--- src/rtl/gpio_in_debounce.sv ---
// rtl/gpio_in_debounce.sv - per-pin pad synchroniser, debounce filter and edge pulse generator
// Each lane is independent: a pad level must hold against the stable level for L+1 cycles to be accepted.
module gpio_in_debounce #(
   parameter int NUM_PINS    = 8,
   parameter int SYNC_STAGES = 2,
   parameter int DEB_CNT_W   = 16
) (
   input  logic                 clk,
   input  logic                 rst_n,
   input  logic [NUM_PINS-1:0]  pad_i,
   input  logic [NUM_PINS-1:0]  deb_en_i,
   input  logic [DEB_CNT_W-1:0] deb_limit_i,
   output logic [NUM_PINS-1:0]  pin_o,
   output logic [NUM_PINS-1:0]  rise_o,
   output logic [NUM_PINS-1:0]  fall_o
);

   localparam logic [DEB_CNT_W-1:0] CNT_ONE = {{(DEB_CNT_W-1){1'b0}}, 1'b1};

   logic [NUM_PINS-1:0]  sync_q [SYNC_STAGES];
   logic [NUM_PINS-1:0]  sync;
   logic [NUM_PINS-1:0]  stable_q;
   logic [NUM_PINS-1:0]  rise_q;
   logic [NUM_PINS-1:0]  fall_q;
   logic [DEB_CNT_W-1:0] cnt_q [NUM_PINS];

   // Plain flop chain: no logic between stages so metastability has full cycles to settle.
   always_ff @(posedge clk) begin
      if (!rst_n) begin
         for (int s = 0; s < SYNC_STAGES; s++) begin
            sync_q[s] <= '0;
         end
      end else begin
         sync_q[0] <= pad_i;
         for (int s = 1; s < SYNC_STAGES; s++) begin
            sync_q[s] <= sync_q[s-1];
         end
      end
   end

   assign sync = sync_q[SYNC_STAGES-1];

   // The >= compare lets a lowered limit release a count already past it on the next cycle.
   always_ff @(posedge clk) begin
      if (!rst_n) begin
         stable_q <= '0;
         rise_q   <= '0;
         fall_q   <= '0;
         for (int i = 0; i < NUM_PINS; i++) begin
            cnt_q[i] <= '0;
         end
      end else begin
         for (int i = 0; i < NUM_PINS; i++) begin
            rise_q[i] <= 1'b0;
            fall_q[i] <= 1'b0;
            if (sync[i] == stable_q[i]) begin
               cnt_q[i] <= '0;
            end else if (!deb_en_i[i] || (cnt_q[i] >= deb_limit_i)) begin
               stable_q[i] <= sync[i];
               cnt_q[i]    <= '0;
               rise_q[i]   <= sync[i];
               fall_q[i]   <= ~sync[i];
            end else begin
               cnt_q[i] <= cnt_q[i] + CNT_ONE;
            end
         end
      end
   end

   assign pin_o  = stable_q;
   assign rise_o = rise_q;
   assign fall_o = fall_q;

endmodule
--- config.mk ---
export PLATFORM = ihp-sg13g2
export DESIGN_NAME = gpio_in_debounce
export DESIGN_NICKNAME = d
export VERILOG_FILES = /design/src/rtl/gpio_in_debounce.sv
export SDC_FILE = /design/constraint.sdc
export NUM_CORES = 1
export LEC_CHECK = 0
export ABC_AREA = 0
export BUFFER_PORTS_ARGS = -buffer_cell sg13g2_buf_2
export CAP_MARGIN = 25
export CORE_ASPECT_RATIO = 2
export CORE_UTILIZATION = 35
export DETAILED_ROUTE_END_ITERATION = 10
export PLACE_DENSITY = 0.55
export SETUP_SLACK_MARGIN = 0.2
export SYNTH_ARGS = -nofsm -noshare
export SYNTH_HDL_FRONTEND = slang
export SYNTH_SLANG_ARGS = --single-unit
--- constraint.sdc ---
create_clock -name clk -period 2.2 [get_ports clk]
set_clock_uncertainty 0.2 [all_clocks]
set_input_delay 0.22 -clock clk [delete_from_list [all_inputs] [get_ports clk]]
set_output_delay 0.22 -clock clk [all_outputs]
set_load 0.05 [all_outputs]
==> results.txt, run 1 <==
----------------------------------------------------
[Power and ir drop]
  Share of total power in the clock network ... around half
  Relative contribution of combinational cells to total power ... between 3 and 4%
  Net switching power of the design ... between 1000 and 1500 uW
  Internal Pwr Total ... 7526 uW
  IR Drop Worst-Case VDD ... around 6.7 mV
  Pleak ... ~1.9 uW
  Power density cells ... ~410 mW/mm^2
  Sequential power share ... a little under half
  Switching part of the total power ... ~16%

[STA]
  Relative slew slack ... about 90%
  Final min period ... ~1.8 ns
  Number of hold violations in the final report ... 0
  Worst slack on hold paths ... between 0.05 and 0.06 ns
  Period Utilization, post-route ... 80.90%
  Final-layout setup total negative slack ... 0 ns
  Unrepaired setup endpoints after global routing ... false
  Pins over their fanout limit ... 1
  Maximum operating frequency ... 561.8 MHz
  Max-slew violation count ... 0
  Actual slew at the worst max-slew pin ... 0.2919 ns
  Final setup violation count ... 0

[Floorplanning]
  Initial Util ... around 36%
  IO Count ... between 50 and 60
  Chip height ... ~350 um
  TAP cells ... 0
  Placement row count ... 83
  Die footprint ... between 0.06 and 0.07 sq mm
  Core area ... 0.04985 sq mm
  Chip width ... approximately 190 um

[Route]
  Average wire per standard cell ... 24.58 um
  Metal4 wire len ... between 1000 and 1500 um
  Routed vias ... 7714
  Number of design-rule violations left by the first detailed-router iteration ... ~410
  Routed Wire Length ... 34710 um
  Via-per-instance ratio ... about 5.5
  Top layer reached by signal wires ... Metal5
  Routed Antenna Nets ... 0
  Wire length on Metal3 ... 10640 um
  Detailed Routing Iterations Pass 1 ... 4
  DRC ... 0
  Metal2 wire length ... ~23000 um

[Outcome]
  Violations in the final reports ... max-fanout violations
  Run status ... finished with violations

[Global routing]
  Pin count of the biggest net entering global routing ... 17
  Via count of the first global-routing pass ... ~7600
  Overall Global Routing Usage ... approximately 6.9%
  Total global routing overflow ... 0
  Number of antenna violations at the first check in global routing ... 0
  First-pass GRT wire length ... between 50000 and 60000 um

[Critical path]
  Max FO, Critical Path ... 6
  Required time at the endpoint of the critical path ... between 2 and 2.5 ns
  FF-to-FF setup slack ... between 0.4 and 0.5 ns
  Cells on worst reg2reg path ... 8
  Arrival time at the worst endpoint ... between 1.5 and 2 ns
  Endpoint type of the worst setup path ... flop
  FF-to-FF Start ... cnt_q[0][0]
  Startpoint Class ... flop
  End of the worst register-to-register path ... cnt_q[0][15]
  Category of the critical setup timing path ... reg2reg

[Layout]
  Share of layout cells above drive strength 1 ... a little over a tenth
  N_diodes ... 0
  Layout Area Growth over Synthesis ... 21.83%
  Total Nets Final ... between 1000 and 1500

[Synthesis]
  Mean cell area of the mapped netlist ... 15.72 sq um
  Top FF cell, synth ... dfrbpq_1
  Number of unique standard cell types used by synthesis ... 31
  Area of the mapped netlist ... 0.01777 sq mm
  Synthesized netlist cell count ... around 1100
  Number of register bits inferred by synthesis ... 168
  Ys Warns ... 1
  Seq/Total Area, Yosys ... approximately 46%

[Worst hold path]
  Endpoint with the worst hold slack ... sync_q[0][9]
  Hold Startpoint ... sync_q[0][1]
  Hold Path Depth ... 1
  HP Class ... reg2reg

[Placement]
  Number of buffers added on ports ... 57
  Routability Congestion ... roughly 0.45
  Sum of net half-perimeters after detailed placement ... approximately 28000 um

[CTS]
  H-tree depth ... 5
  Maximum count of clock buffers along a single path ... 3
  Source-to-sink clock delay at the later pin of the worst-skew pair ... around 0.31 ns
  Clock slew at reported path FFs ... ~0.020 ns
  Count of clock tree sinks ... 168
  CTS root buffer ... buf_16
  TritonCTS buffer count ... 49
  TritonCTS clock tree ... done

[Job]
  Count of max-cap constraint violations ... 0

----------------------------------------------------
==> worst max-delay path, cell delays in order (launching register included) <==
cell,delay [ns]
dfrbpq_1,0.24
and4_1,0.25
nand4_1,0.14
buf_2,0.13
nor2_2,0.10
and4_2,0.23
nand3_1,0.14
or2_1,0.15
a21oi_2,0.07
==> cell type report <==
type	instances	area (sq um)
clock buffer	49	2223
timing repair buffer	142	1384
fill	3103	28200
clock inverter	8	43.55
sequential	168	8230
tie	168	1219
inverter	82	446.3
multi-input combinational	795	8099
==> worst max-delay path by stage <==
stage,cells after the start,slack [ns],startpoint,endpoint
2_1_floorplan,9,0.54,cnt_q[0][2],cnt_q[0][15]
3_3_place_gp,10,0.08,deb_limit_i[7],cnt_q[0][47]
3_5_place_dp,10,0.07,deb_limit_i[7],cnt_q[0][47]
4_1_cts,7,0.24,cnt_q[1][0],cnt_q[1][15]
5_1_grt,7,0.22,cnt_q[0][33],cnt_q[0][46]
6_report,8,0.42,cnt_q[0][0],cnt_q[0][15]
==> flip-flops by register name (all words and copies together) (netlist names) <==
name / flops
rise_o: 8
fall_o: 8
pin_o: 8
cnt_q: 128
sync_q: 16
==> per-stage QoR <==
step	area (sq um)	setup slack (ns)	total power (uW)	util [%]	instances
global route	21650	0.2180	9186	43.42	1412
detailed placement	19190	0.07439	4517	38.51	1342
floorplan	18980	0.5444	4420	-	1297
global placement	19190	0.07889	4515	38.51	1342
CTS	21610	0.2435	9001	43.35	1408
finish	21650	0.4202	8943	43.42	1412
==> Yosys cell counts (51+ instances only) <==
cell type | n | area [sq um]
dfrbpq_1 | 168 | 8230
inv_1 | 82 | 446.3
nand2_1 | 63 | 457.2
nand2b_1 | 78 | 707.6
nand3_1 | 52 | 471.7
nor2_1 | 138 | 1002
nor2b_1 | 51 | 462.7
o21ai_1 | 61 | 553.4
xnor2_1 | 93 | 1350
xor2_1 | 57 | 827.4
==> metal layers <==
metal | vias to the layer above | global-route usage, %
Metal5 | - | 0
Metal3 | 136 | 7.666
Metal2 | 3350 | 20.53
Metal4 | 2 | 0.4454
Metal1 | 4226 | -
==> power by group through the flow <==
stage	Sequential [uW]	Clock (uW)	Combinational (uW)
after global routing	4180	4650	356
after floorplan	4220	0	204
after CTS	4180	4500	318
final	4180	4450	317
after global placement	4210	0	306
after detailed placement	4210	0	308
==> cells in the final DEF (no fill, tap or decap) <==
cell type	netlist	final
dfrbpq_1	168	168
tiehi	1	168
nor2_1	138	138
xnor2_1	93	93
inv_1	82	90
nand2b_1	78	78
buf_2	33	70
nand2_1	63	63
o21ai_1	61	61
xor2_1	57	57
nand3_1	52	52
nor2b_1	51	51
buf_16	0	49
buf_1	25	48
a221oi_1	33	33
nor3_1	33	33
nand4_1	25	25
and2_1	25	25
a21oi_1	23	23
and4_1	13	12
nor4_1	11	11
buf_4	12	11
and3_1	9	9
dlygate4sd3_1	0	9
a22oi_1	7	7
a21oi_2	6	6
or2_1	6	6
a21o_1	4	4
nor2_2	4	4
buf_8	14	4
and4_2	1	2
nand3b_1	1	1
nor3_2	1	1
==> cell families after synthesis <==
group,after synthesis,synth area share [%]
simple gates,511,25.13
flops,168,46.32
buf+inv,166,8.058
xor+xnor,150,12.26
compound gates,134,8.189
other cells,1,0.04085
==> timing repair <==
action                                 in CTS  in global routing
gates resized for setup                     0                  1
endpoints found under the hold margin      14                  0
setup endpoints to repair                   0                 17
hold buffers                                9                  0
setup buffers                               0                  4
(Power assumes the default switching activity.)
==> inputs of run 2 (changes only) <==
clock period = 1.8 ns   (was 2.2 ns; I/O delays follow)
==> run 2 against run 1 <==
  * The run still ends with max-fanout violations unresolved
  * Die area is the same
  * Via count grew 3.0%
  * Sequential power grew 22%
  * Critical endpoint is now cnt_q[0][34]
  * Largest cell class is now multi-input gates
==> results.txt, run 2 (same netlist as run 1, synthesis figures left out) <==
----------------------------------------------------
[Critical path]
  Ordered cell list for the critical path ... nand2b_1 > nand4_1 > buf_1 > nor2_2 > a21oi_2 > a221oi_1 > buf_2 > o21ai_1 > buf_4 > buf_8 > nor2_2
  Startpoint Class ... flop
  Crit path largest cell delay ... 0.18 ns (-0.07 ns)
  Cell with the largest stage delay on the worst path ... dfrbpq_1
  Required time at the endpoint of the critical path ... 1.77 ns (-0.40 ns)
  Endpoint type of the worst setup path ... flop
  Max FO, Critical Path ... 5 (-1)
  Category of the critical setup timing path ... reg2reg
  Cells on worst reg2reg path ... 11 (+3)
  Critical path's most frequent cell ... nor2_2
  Arrival time at the worst endpoint ... 1.57 ns (-0.18 ns)

[STA]
  Final Worst Setup Slack ... 0.2044 ns (-0.2158 ns)
  Worst slack on hold paths ... 0.05828 ns (+0.004570 ns)
  Unrepaired setup endpoints after global routing ... true
  Max-slew violation count ... 0 (unchanged)
  Final-layout setup total negative slack ... 0 ns (unchanged)
  Final setup violation count ... 0 (unchanged)
  Period Utilization, post-route ... 88.65% (+7.7 points)
  Final min period ... 1.596 ns (-0.1842 ns)
  Maximum operating frequency ... 626.7 MHz (+12%)
  Number of hold violations in the final report ... 0 (unchanged)
  Pins over their fanout limit ... 1 (unchanged)
  Relative slew slack ... 91.78% (+3.4 points)
  Actual slew at the worst max-slew pin ... 0.2061 ns (-0.08578 ns)

[CTS]
  Count of clock tree sinks ... 168 (unchanged)
  Clock slew at reported path FFs ... 0.02 ns (about the same)
  CTS root buffer ... buf_16
  H-tree depth ... 5 (unchanged)
  TritonCTS clock tree ... done
  Maximum count of clock buffers along a single path ... 3 (unchanged)
  Source-to-sink clock delay at the later pin of the worst-skew pair ... 0.29 ns (-0.02 ns)
  TritonCTS buffer count ... 49 (unchanged)

[Layout]
  Leading cell types in the layout, fill and taps excluded ... tiehi (168), dfrbpq_1 (121), buf_1 (105)
  Final std cells w/o fill ... 1512 (+7.1%)
  N_diodes ... 0 (unchanged)
  Total Nets Final ... 1540 (+6.9%)
  Commonest non-fill, non-tap cell in the layout ... tiehi
  Share of layout cells above drive strength 1 ... 22.02% (+12 points)
  Register ranked first by flip-flop count ... cnt_q
  Largest registers ranked by flip-flop count ... cnt_q: 128 flops, sync_q: 16 flops
  Layout Area Growth over Synthesis ... 31.83%
  Max FFs per register ... 128 (unchanged)

[Floorplanning]
  Initial Util ... 35.64% (unchanged)
  Core area ... 0.04985 sq mm (unchanged)
  Placement row count ... 83 (unchanged)
  Chip width ... 194.3 um (unchanged)
  Die footprint ... 0.06871 sq mm (unchanged)
  TAP cells ... 0 (unchanged)
  IO Count ... 58 (unchanged)
  Chip height ... 353.6 um (unchanged)

[Placement]
  Routability Congestion ... 0.4774 (+6.5%)
  Cell count after placement ... 1369 (+2.0%)
  Number of buffers added on ports ... 57 (unchanged)
  Sum of net half-perimeters after detailed placement ... 24930 um (-9.4%)
  Worst-case setup slack after placement ... -0.1243 ns (-0.1987 ns)

[Power and ir drop]
  IR Drop Worst-Case VDD ... 23.75 mV (+260%)
  Overall Power ... 11010 uW (+23%)
  Power density cells ... 469.9 mW/mm^2 (+14%)
  Pleak ... 1.778 uW (-4.5%)

[Global routing]
  First-pass GRT wire length ... 50750 um (-4.8%)
  Total global routing overflow ... 0 (unchanged)
  Via count of the first global-routing pass ... 7906 (+4.3%)
  Pin count of the biggest net entering global routing ... 17 (unchanged)
  Number of antenna violations at the first check in global routing ... 0 (unchanged)
  Overall Global Routing Usage ... 6.389% (-0.49 points)

[Route]
  DRC ... 0 (unchanged)
  Via-per-instance ratio ... 5.254 (-3.8%)
  Average wire per standard cell ... 21.79 um (-11%)
  Routed Wire Length ... 32940 um (-5.1%)
  Routed Antenna Nets ... 0 (unchanged)
  Number of design-rule violations left by the first detailed-router iteration ... 337 (-18%)
  Routed vias ... 7944 (+3.0%)
  Detailed Routing Iterations Pass 1 ... 4 (unchanged)

[Job]
  Count of max-cap constraint violations ... 0 (unchanged)

[Worst hold path]
  HP Class ... reg2reg
  Hold Path Depth ... 1 (unchanged)

[Outcome]
  Run status ... finished with violations
  Violations in the final reports ... max-fanout violations

----------------------------------------------------
==> run 2: report_power, final <==
part / internal, uW / total, uW / switching (uW)
combinational: 202 / 451 / 249
sequential: 5100 / 5110 / 12.9
clock: 3950 / 5440 / 1490
==> run 2: path summary, 6_finish.rpt <==
check | from | endpoint | slack, ns
hold reg to reg | sync_q[0][5] | sync_q[0][13] | 0.06
setup / recovery | cnt_q[0][39] | cnt_q[0][34] | 0.20
hold / removal | sync_q[0][5] | sync_q[0][13] | 0.06
setup reg to reg | cnt_q[0][39] | cnt_q[0][34] | 0.20
==> run 2: through the flow <==
step	utilization (%)	instance area (sq um)
CTS	44.90	22380
detailed placement	39.28	19580
global placement	39.28	19580
floorplan	-	18980
finish	46.99	23420
global route	46.99	23420
==> run 2: area by class of cell <==
type                            instances  area (sq um)
Clock buffer                           49          2223
Clock inverter                          8         43.55
Fill cell                            3021         26420
Inverter                               82         450.0
Multi-Input combinational cell        795          8548
Sequential cell                       168          8315
Tie cell                              168          1219
Timing Repair Buffer                  242          2624
==> run 2: worst max-delay path, delay by kind of cell (launching register included) <==
kind / cells / cell delay (ns)
AO/OA/AOI/OAI: 3 / 0.29
flip-flops: 1 / 0.18
AND/OR/NAND/NOR: 4 / 0.36
buffers and inverters: 4 / 0.44
==> run 2: what timing repair did <==
action                     4_1_cts  5_1_grt
hold buffers                    11        0
hold endpoints to repair         9        0
pin swaps                       32      100
resized for setup               30      152
setup buffers                   24       51
setup endpoints to repair       98      142
==> run 2: layer usage <==
| layer | vias to the layer above | wire length [um] | track usage [%] |
|---|---|---|---|
| Metal1 | 4444 | - | - |
| Metal2 | 3374 | 20050 | 17.19 |
| Metal3 | 126 | 12150 | 9.022 |
| Metal4 | 0 | 745 | 0 |
| Metal5 | - | 0 | 0 |
==> inputs of run 3 (changes only) <==
ABC_AREA = 1   (was 0)
PLACE_DENSITY = 0.56   (was 0.55)
==> run 3 against run 2 <==
  * Register-to-register slack got worse by 0.11 ns
  * Clock-buffer cell count did not move
  * Die area fell by 3.8%
  * The run still ends with max-fanout violations unresolved
  * Routed wire length increased by 13%
  * Setup slack lost 0.11 ns
  * Maximum frequency down 6.4%
  * First-iteration DRC count increased by 34%
==> results.txt, run 3 <==
----------------------------------------------------
[Synthesis]
  Area of the mapped netlist ... 0.01698 sq mm (-4.5%)
  Number of unique standard cell types used by synthesis ... 30 (-3.2%)
  Top cell types by occurrence after synthesis ... nor2_1 (227), inv_1 (185), dfrbpq_1 (168), nand2_1 (150), nor3_1 (115)
  Seq/Total Area, Yosys ... 48.49% (+2.2 points)
  Top FF cell, synth ... dfrbpq_1
  Library cell occupying the most area in the post-synthesis netlist ... dfrbpq_1
  Mean cell area of the mapped netlist ... 14.11 sq um (-10%)
  Ys Warns ... 1 (unchanged)
  Share of the synthesized area in the top cell type ... 48.49% (+2.2 points)
  Most instantiated library cell after synthesis ... nor2_1
  Number of register bits inferred by synthesis ... 168 (unchanged)
  Largest cells by area after synthesis ... dfrbpq_1 (48%), nor2_1 (9.7%), nand2_1 (6.4%), nor3_1 (6.1%), inv_1 (5.9%)
  Synthesized netlist cell count ... 1203 (+6.5%)

[Route]
  Metal4 wire len ... 1612 um (+120%)
  Number of design-rule violations left by the first detailed-router iteration ... 452 (+34%)
  Wire length on Metal3 ... 11830 um (-2.6%)
  Via-per-instance ratio ... 5.239 (-0.29%)
  Top layer reached by signal wires ... Metal4
  Average wire per standard cell ... 20.74 um (-4.8%)
  Routed Wire Length ... 37130 um (+13%)
  Detailed Routing Iterations Pass 1 ... 4 (unchanged)
  DRC ... 0 (unchanged)
  Routed Antenna Nets ... 0 (unchanged)
  Metal2 wire length ... 23690 um (+18%)
  Routed vias ... 9377 (+18%)

[STA]
  Maximum operating frequency ... 586.6 MHz (-6.4%)
  Unrepaired setup endpoints after global routing ... true
  Relative slew slack ... 89.28% (-2.5 points)
  Actual slew at the worst max-slew pin ... 0.2689 ns (+0.06277 ns)
  Pins over their fanout limit ... 1 (unchanged)
  Max-slew violation count ... 0 (unchanged)
  Number of hold violations in the final report ... 0 (unchanged)
  Final setup violation count ... 0 (unchanged)
  Final Worst Setup Slack ... 0.09523 ns (-0.1091 ns)
  Period Utilization, post-route ... 94.71% (+6.1 points)
  Final min period ... 1.705 ns (+0.1091 ns)

[Floorplanning]
  TAP cells ... 0 (unchanged)
  Die footprint ... 0.06608 sq mm (-3.8%)
  Chip height ... 346.5 um (-2.0%)
  Core area ... 0.04806 sq mm (-3.6%)
  Placement row count ... 82 (-1.2%)
  Chip width ... 190.7 um (-1.8%)
  IO Count ... 58 (unchanged)
  Initial Util ... 35.32% (-0.32 points)

[Critical path]
  Cell with the largest stage delay on the worst path ... dfrbpq_2
  Crit path largest cell delay ... 0.21 ns (+0.03 ns)
  Critical path's most frequent cell ... buf_1
  Arrival time at the worst endpoint ... 1.67 ns (+0.10 ns)
  Startpoint Class ... flop
  Endpoint type of the worst setup path ... flop
  Category of the critical setup timing path ... reg2reg
  Buf+Inv Stages, Crit Path ... 9 (+5)
  Max FO, Critical Path ... 4 (-1)
  Family with the most delay on the worst path ... buffers and inverters
  FF-to-FF setup slack ... 0.1 ns (-0.11 ns)
  Ordered cell list for the critical path ... nand2_2 > nor3_2 > nand2_2 > nor3_2 > buf_1 > buf_1 > buf_1 > buf_1 > buf_1 > buf_1 > buf_1 > buf_1 > buf_2 > nor2_2 > nor3_2
  Required time at the endpoint of the critical path ... 1.77 ns (about the same)

[Global routing]
  Number of antenna violations at the first check in global routing ... 0 (unchanged)
  Via count of the first global-routing pass ... 8694 (+10%)
  Overall Global Routing Usage ... 7.178% (+0.79 points)
  Total global routing overflow ... 0 (unchanged)
  First-pass GRT wire length ... 54930 um (+8.2%)
  Pin count of the biggest net entering global routing ... 17 (unchanged)

[Layout]
  N_diodes ... 0 (unchanged)
  Register ranked first by flip-flop count ... cnt_q
  Max FFs per register ... 128 (unchanged)
  Total Nets Final ... 1818 (+18%)
  Share of layout cells above drive strength 1 ... 28.38% (+6.4 points)
  Layout Area Growth over Synthesis ... 46.70%
  Filler cell count in the final layout ... 2824 (-6.5%)
  Final std cells w/o fill ... 1790 (+18%)
  Largest registers ranked by flip-flop count ... cnt_q: 128 flops, sync_q: 16 flops
  Leading cell types in the layout, fill and taps excluded ... buf_1 (239), nor2_1 (200), inv_1 (177)
  Commonest non-fill, non-tap cell in the layout ... buf_1
  Post-route standard cell area excluding fillers ... 0.02490 sq mm (+6.3%)

[Placement]
  Worst-case setup slack after placement ... 0.003151 ns (+0.1274 ns)
  Placed cell area ... 0.01914 sq mm (-2.3%)
  Cell count after placement ... 1471 (+7.5%)
  Routability Congestion ... 0.4866 (+1.9%)
  Number of buffers added on ports ... 57 (unchanged)
  Sum of net half-perimeters after detailed placement ... 25670 um (+3.0%)

[Power and ir drop]
  Net switching power of the design ... 1792 uW (+2.5%)
  Sequential power share ... 46.4% (about the same)
  Overall Power ... 11050 uW (+0.42%)
  Internal Pwr Total ... 9259 uW (about the same)
  Power density cells ... 443.9 mW/mm^2 (-5.5%)
  Relative contribution of combinational cells to total power ... 4.3% (+0.2 points)
  Pleak ... 1.594 uW (-10%)
  Share of total power in the clock network ... 49.3% (about the same)
  IR Drop Worst-Case VDD ... 14.33 mV (-40%)
  Switching part of the total power ... 16.21% (+0.33 points)

[CTS]
  CTS root buffer ... buf_16
  Count of clock tree sinks ... 168 (unchanged)
  Maximum count of clock buffers along a single path ... 3 (unchanged)
  TritonCTS buffer count ... 49 (unchanged)
  Source-to-sink clock delay at the later pin of the worst-skew pair ... 0.29 ns (about the same)
  Clock slew at reported path FFs ... 0.02 ns (about the same)
  TritonCTS clock tree ... done
  H-tree depth ... 5 (unchanged)

[Outcome]
  Violations in the final reports ... max-fanout violations
  Run status ... finished with violations

[Job]
  Count of max-cap constraint violations ... 0 (unchanged)

[Worst hold path]
  HP Class ... in2reg

----------------------------------------------------
-- run 3: repair_timing --
action	CTS	global route
hold buffers	13	0
hold endpoints to repair	11	0
endpoints found under the setup margin	55	145
pin swaps	49	90
gates resized for setup	28	255
setup buffers	182	67
-- run 3: final timing paths --
path,start,to,cells past startpoint
max,cnt_q[1][48],cnt_q[1][55],15
min,deb_en_i[5],cnt_q[1][29],6
max reg2reg,cnt_q[1][48],cnt_q[1][55],15
min reg2reg,sync_q[0][3],sync_q[0][11],2
-- run 3: cell families (layout without fill, tap and decap cells) --
| group | Yosys count | after routing | share of synthesized area [%] |
|---|---|---|---|
| other cells | 1 | 168 | 0.04276 |
| flops | 168 | 168 | 48.49 |
| buf+inv | 231 | 651 | 9.033 |
| compound gates | 116 | 116 | 7.000 |
| simple gates | 675 | 675 | 34.41 |
| xor+xnor | 12 | 12 | 1.026 |
-- run 3: final cells by class --
type / instances / area, sq um / area share, %
tie: 168 / 1219 / 4.896
sequential: 168 / 8285 / 33.27
clock buffer: 49 / 2223 / 8.925
multi-input combinational: 803 / 8105 / 32.55
inverter: 195 / 1127 / 4.525
timing repair buffer: 399 / 3901 / 15.66
clock inverter: 8 / 43.55 / 0.1749
-- run 3: metrics by stage --
step | util, % | setup TNS, ns | hold slack, ns
3_3_place_gp | 39.83 | 0 | 0.04265
2_1_floorplan | - | 0 | 0.04123
4_1_cts | 47.93 | 0 | 0.01654
3_5_place_dp | 39.83 | 0 | 0.04704
5_1_grt | 51.82 | -0.02733 | 0.05562
6_report | 51.82 | 0 | 0.04850
-- run 3: power groups by stage --
stage	Combinational (uW)	Sequential, uW	Clock [uW]
floorplan	219	5190	0
global placement	389	5160	0
CTS	415	5130	5500
finish	473	5130	5450
global route	522	5130	5680
detailed placement	390	5160	0
-- run 3: tightest hold or removal path, cell delays in order --
cell	delay (ns)
buf_2	0.07
o21ai_1	0.04
nor2_1	0.04
nand3_1	0.06
buf_8	0.09
nor3_1	0.03
-- run 3: per-layer routing --
| metal | track usage [%] | vias to the layer above |
|---|---|---|
| Metal1 | - | 5002 |
| Metal2 | 21.19 | 4119 |
| Metal3 | 8.779 | 256 |
| Metal4 | 0 | 0 |
| Metal5 | 0 | - |
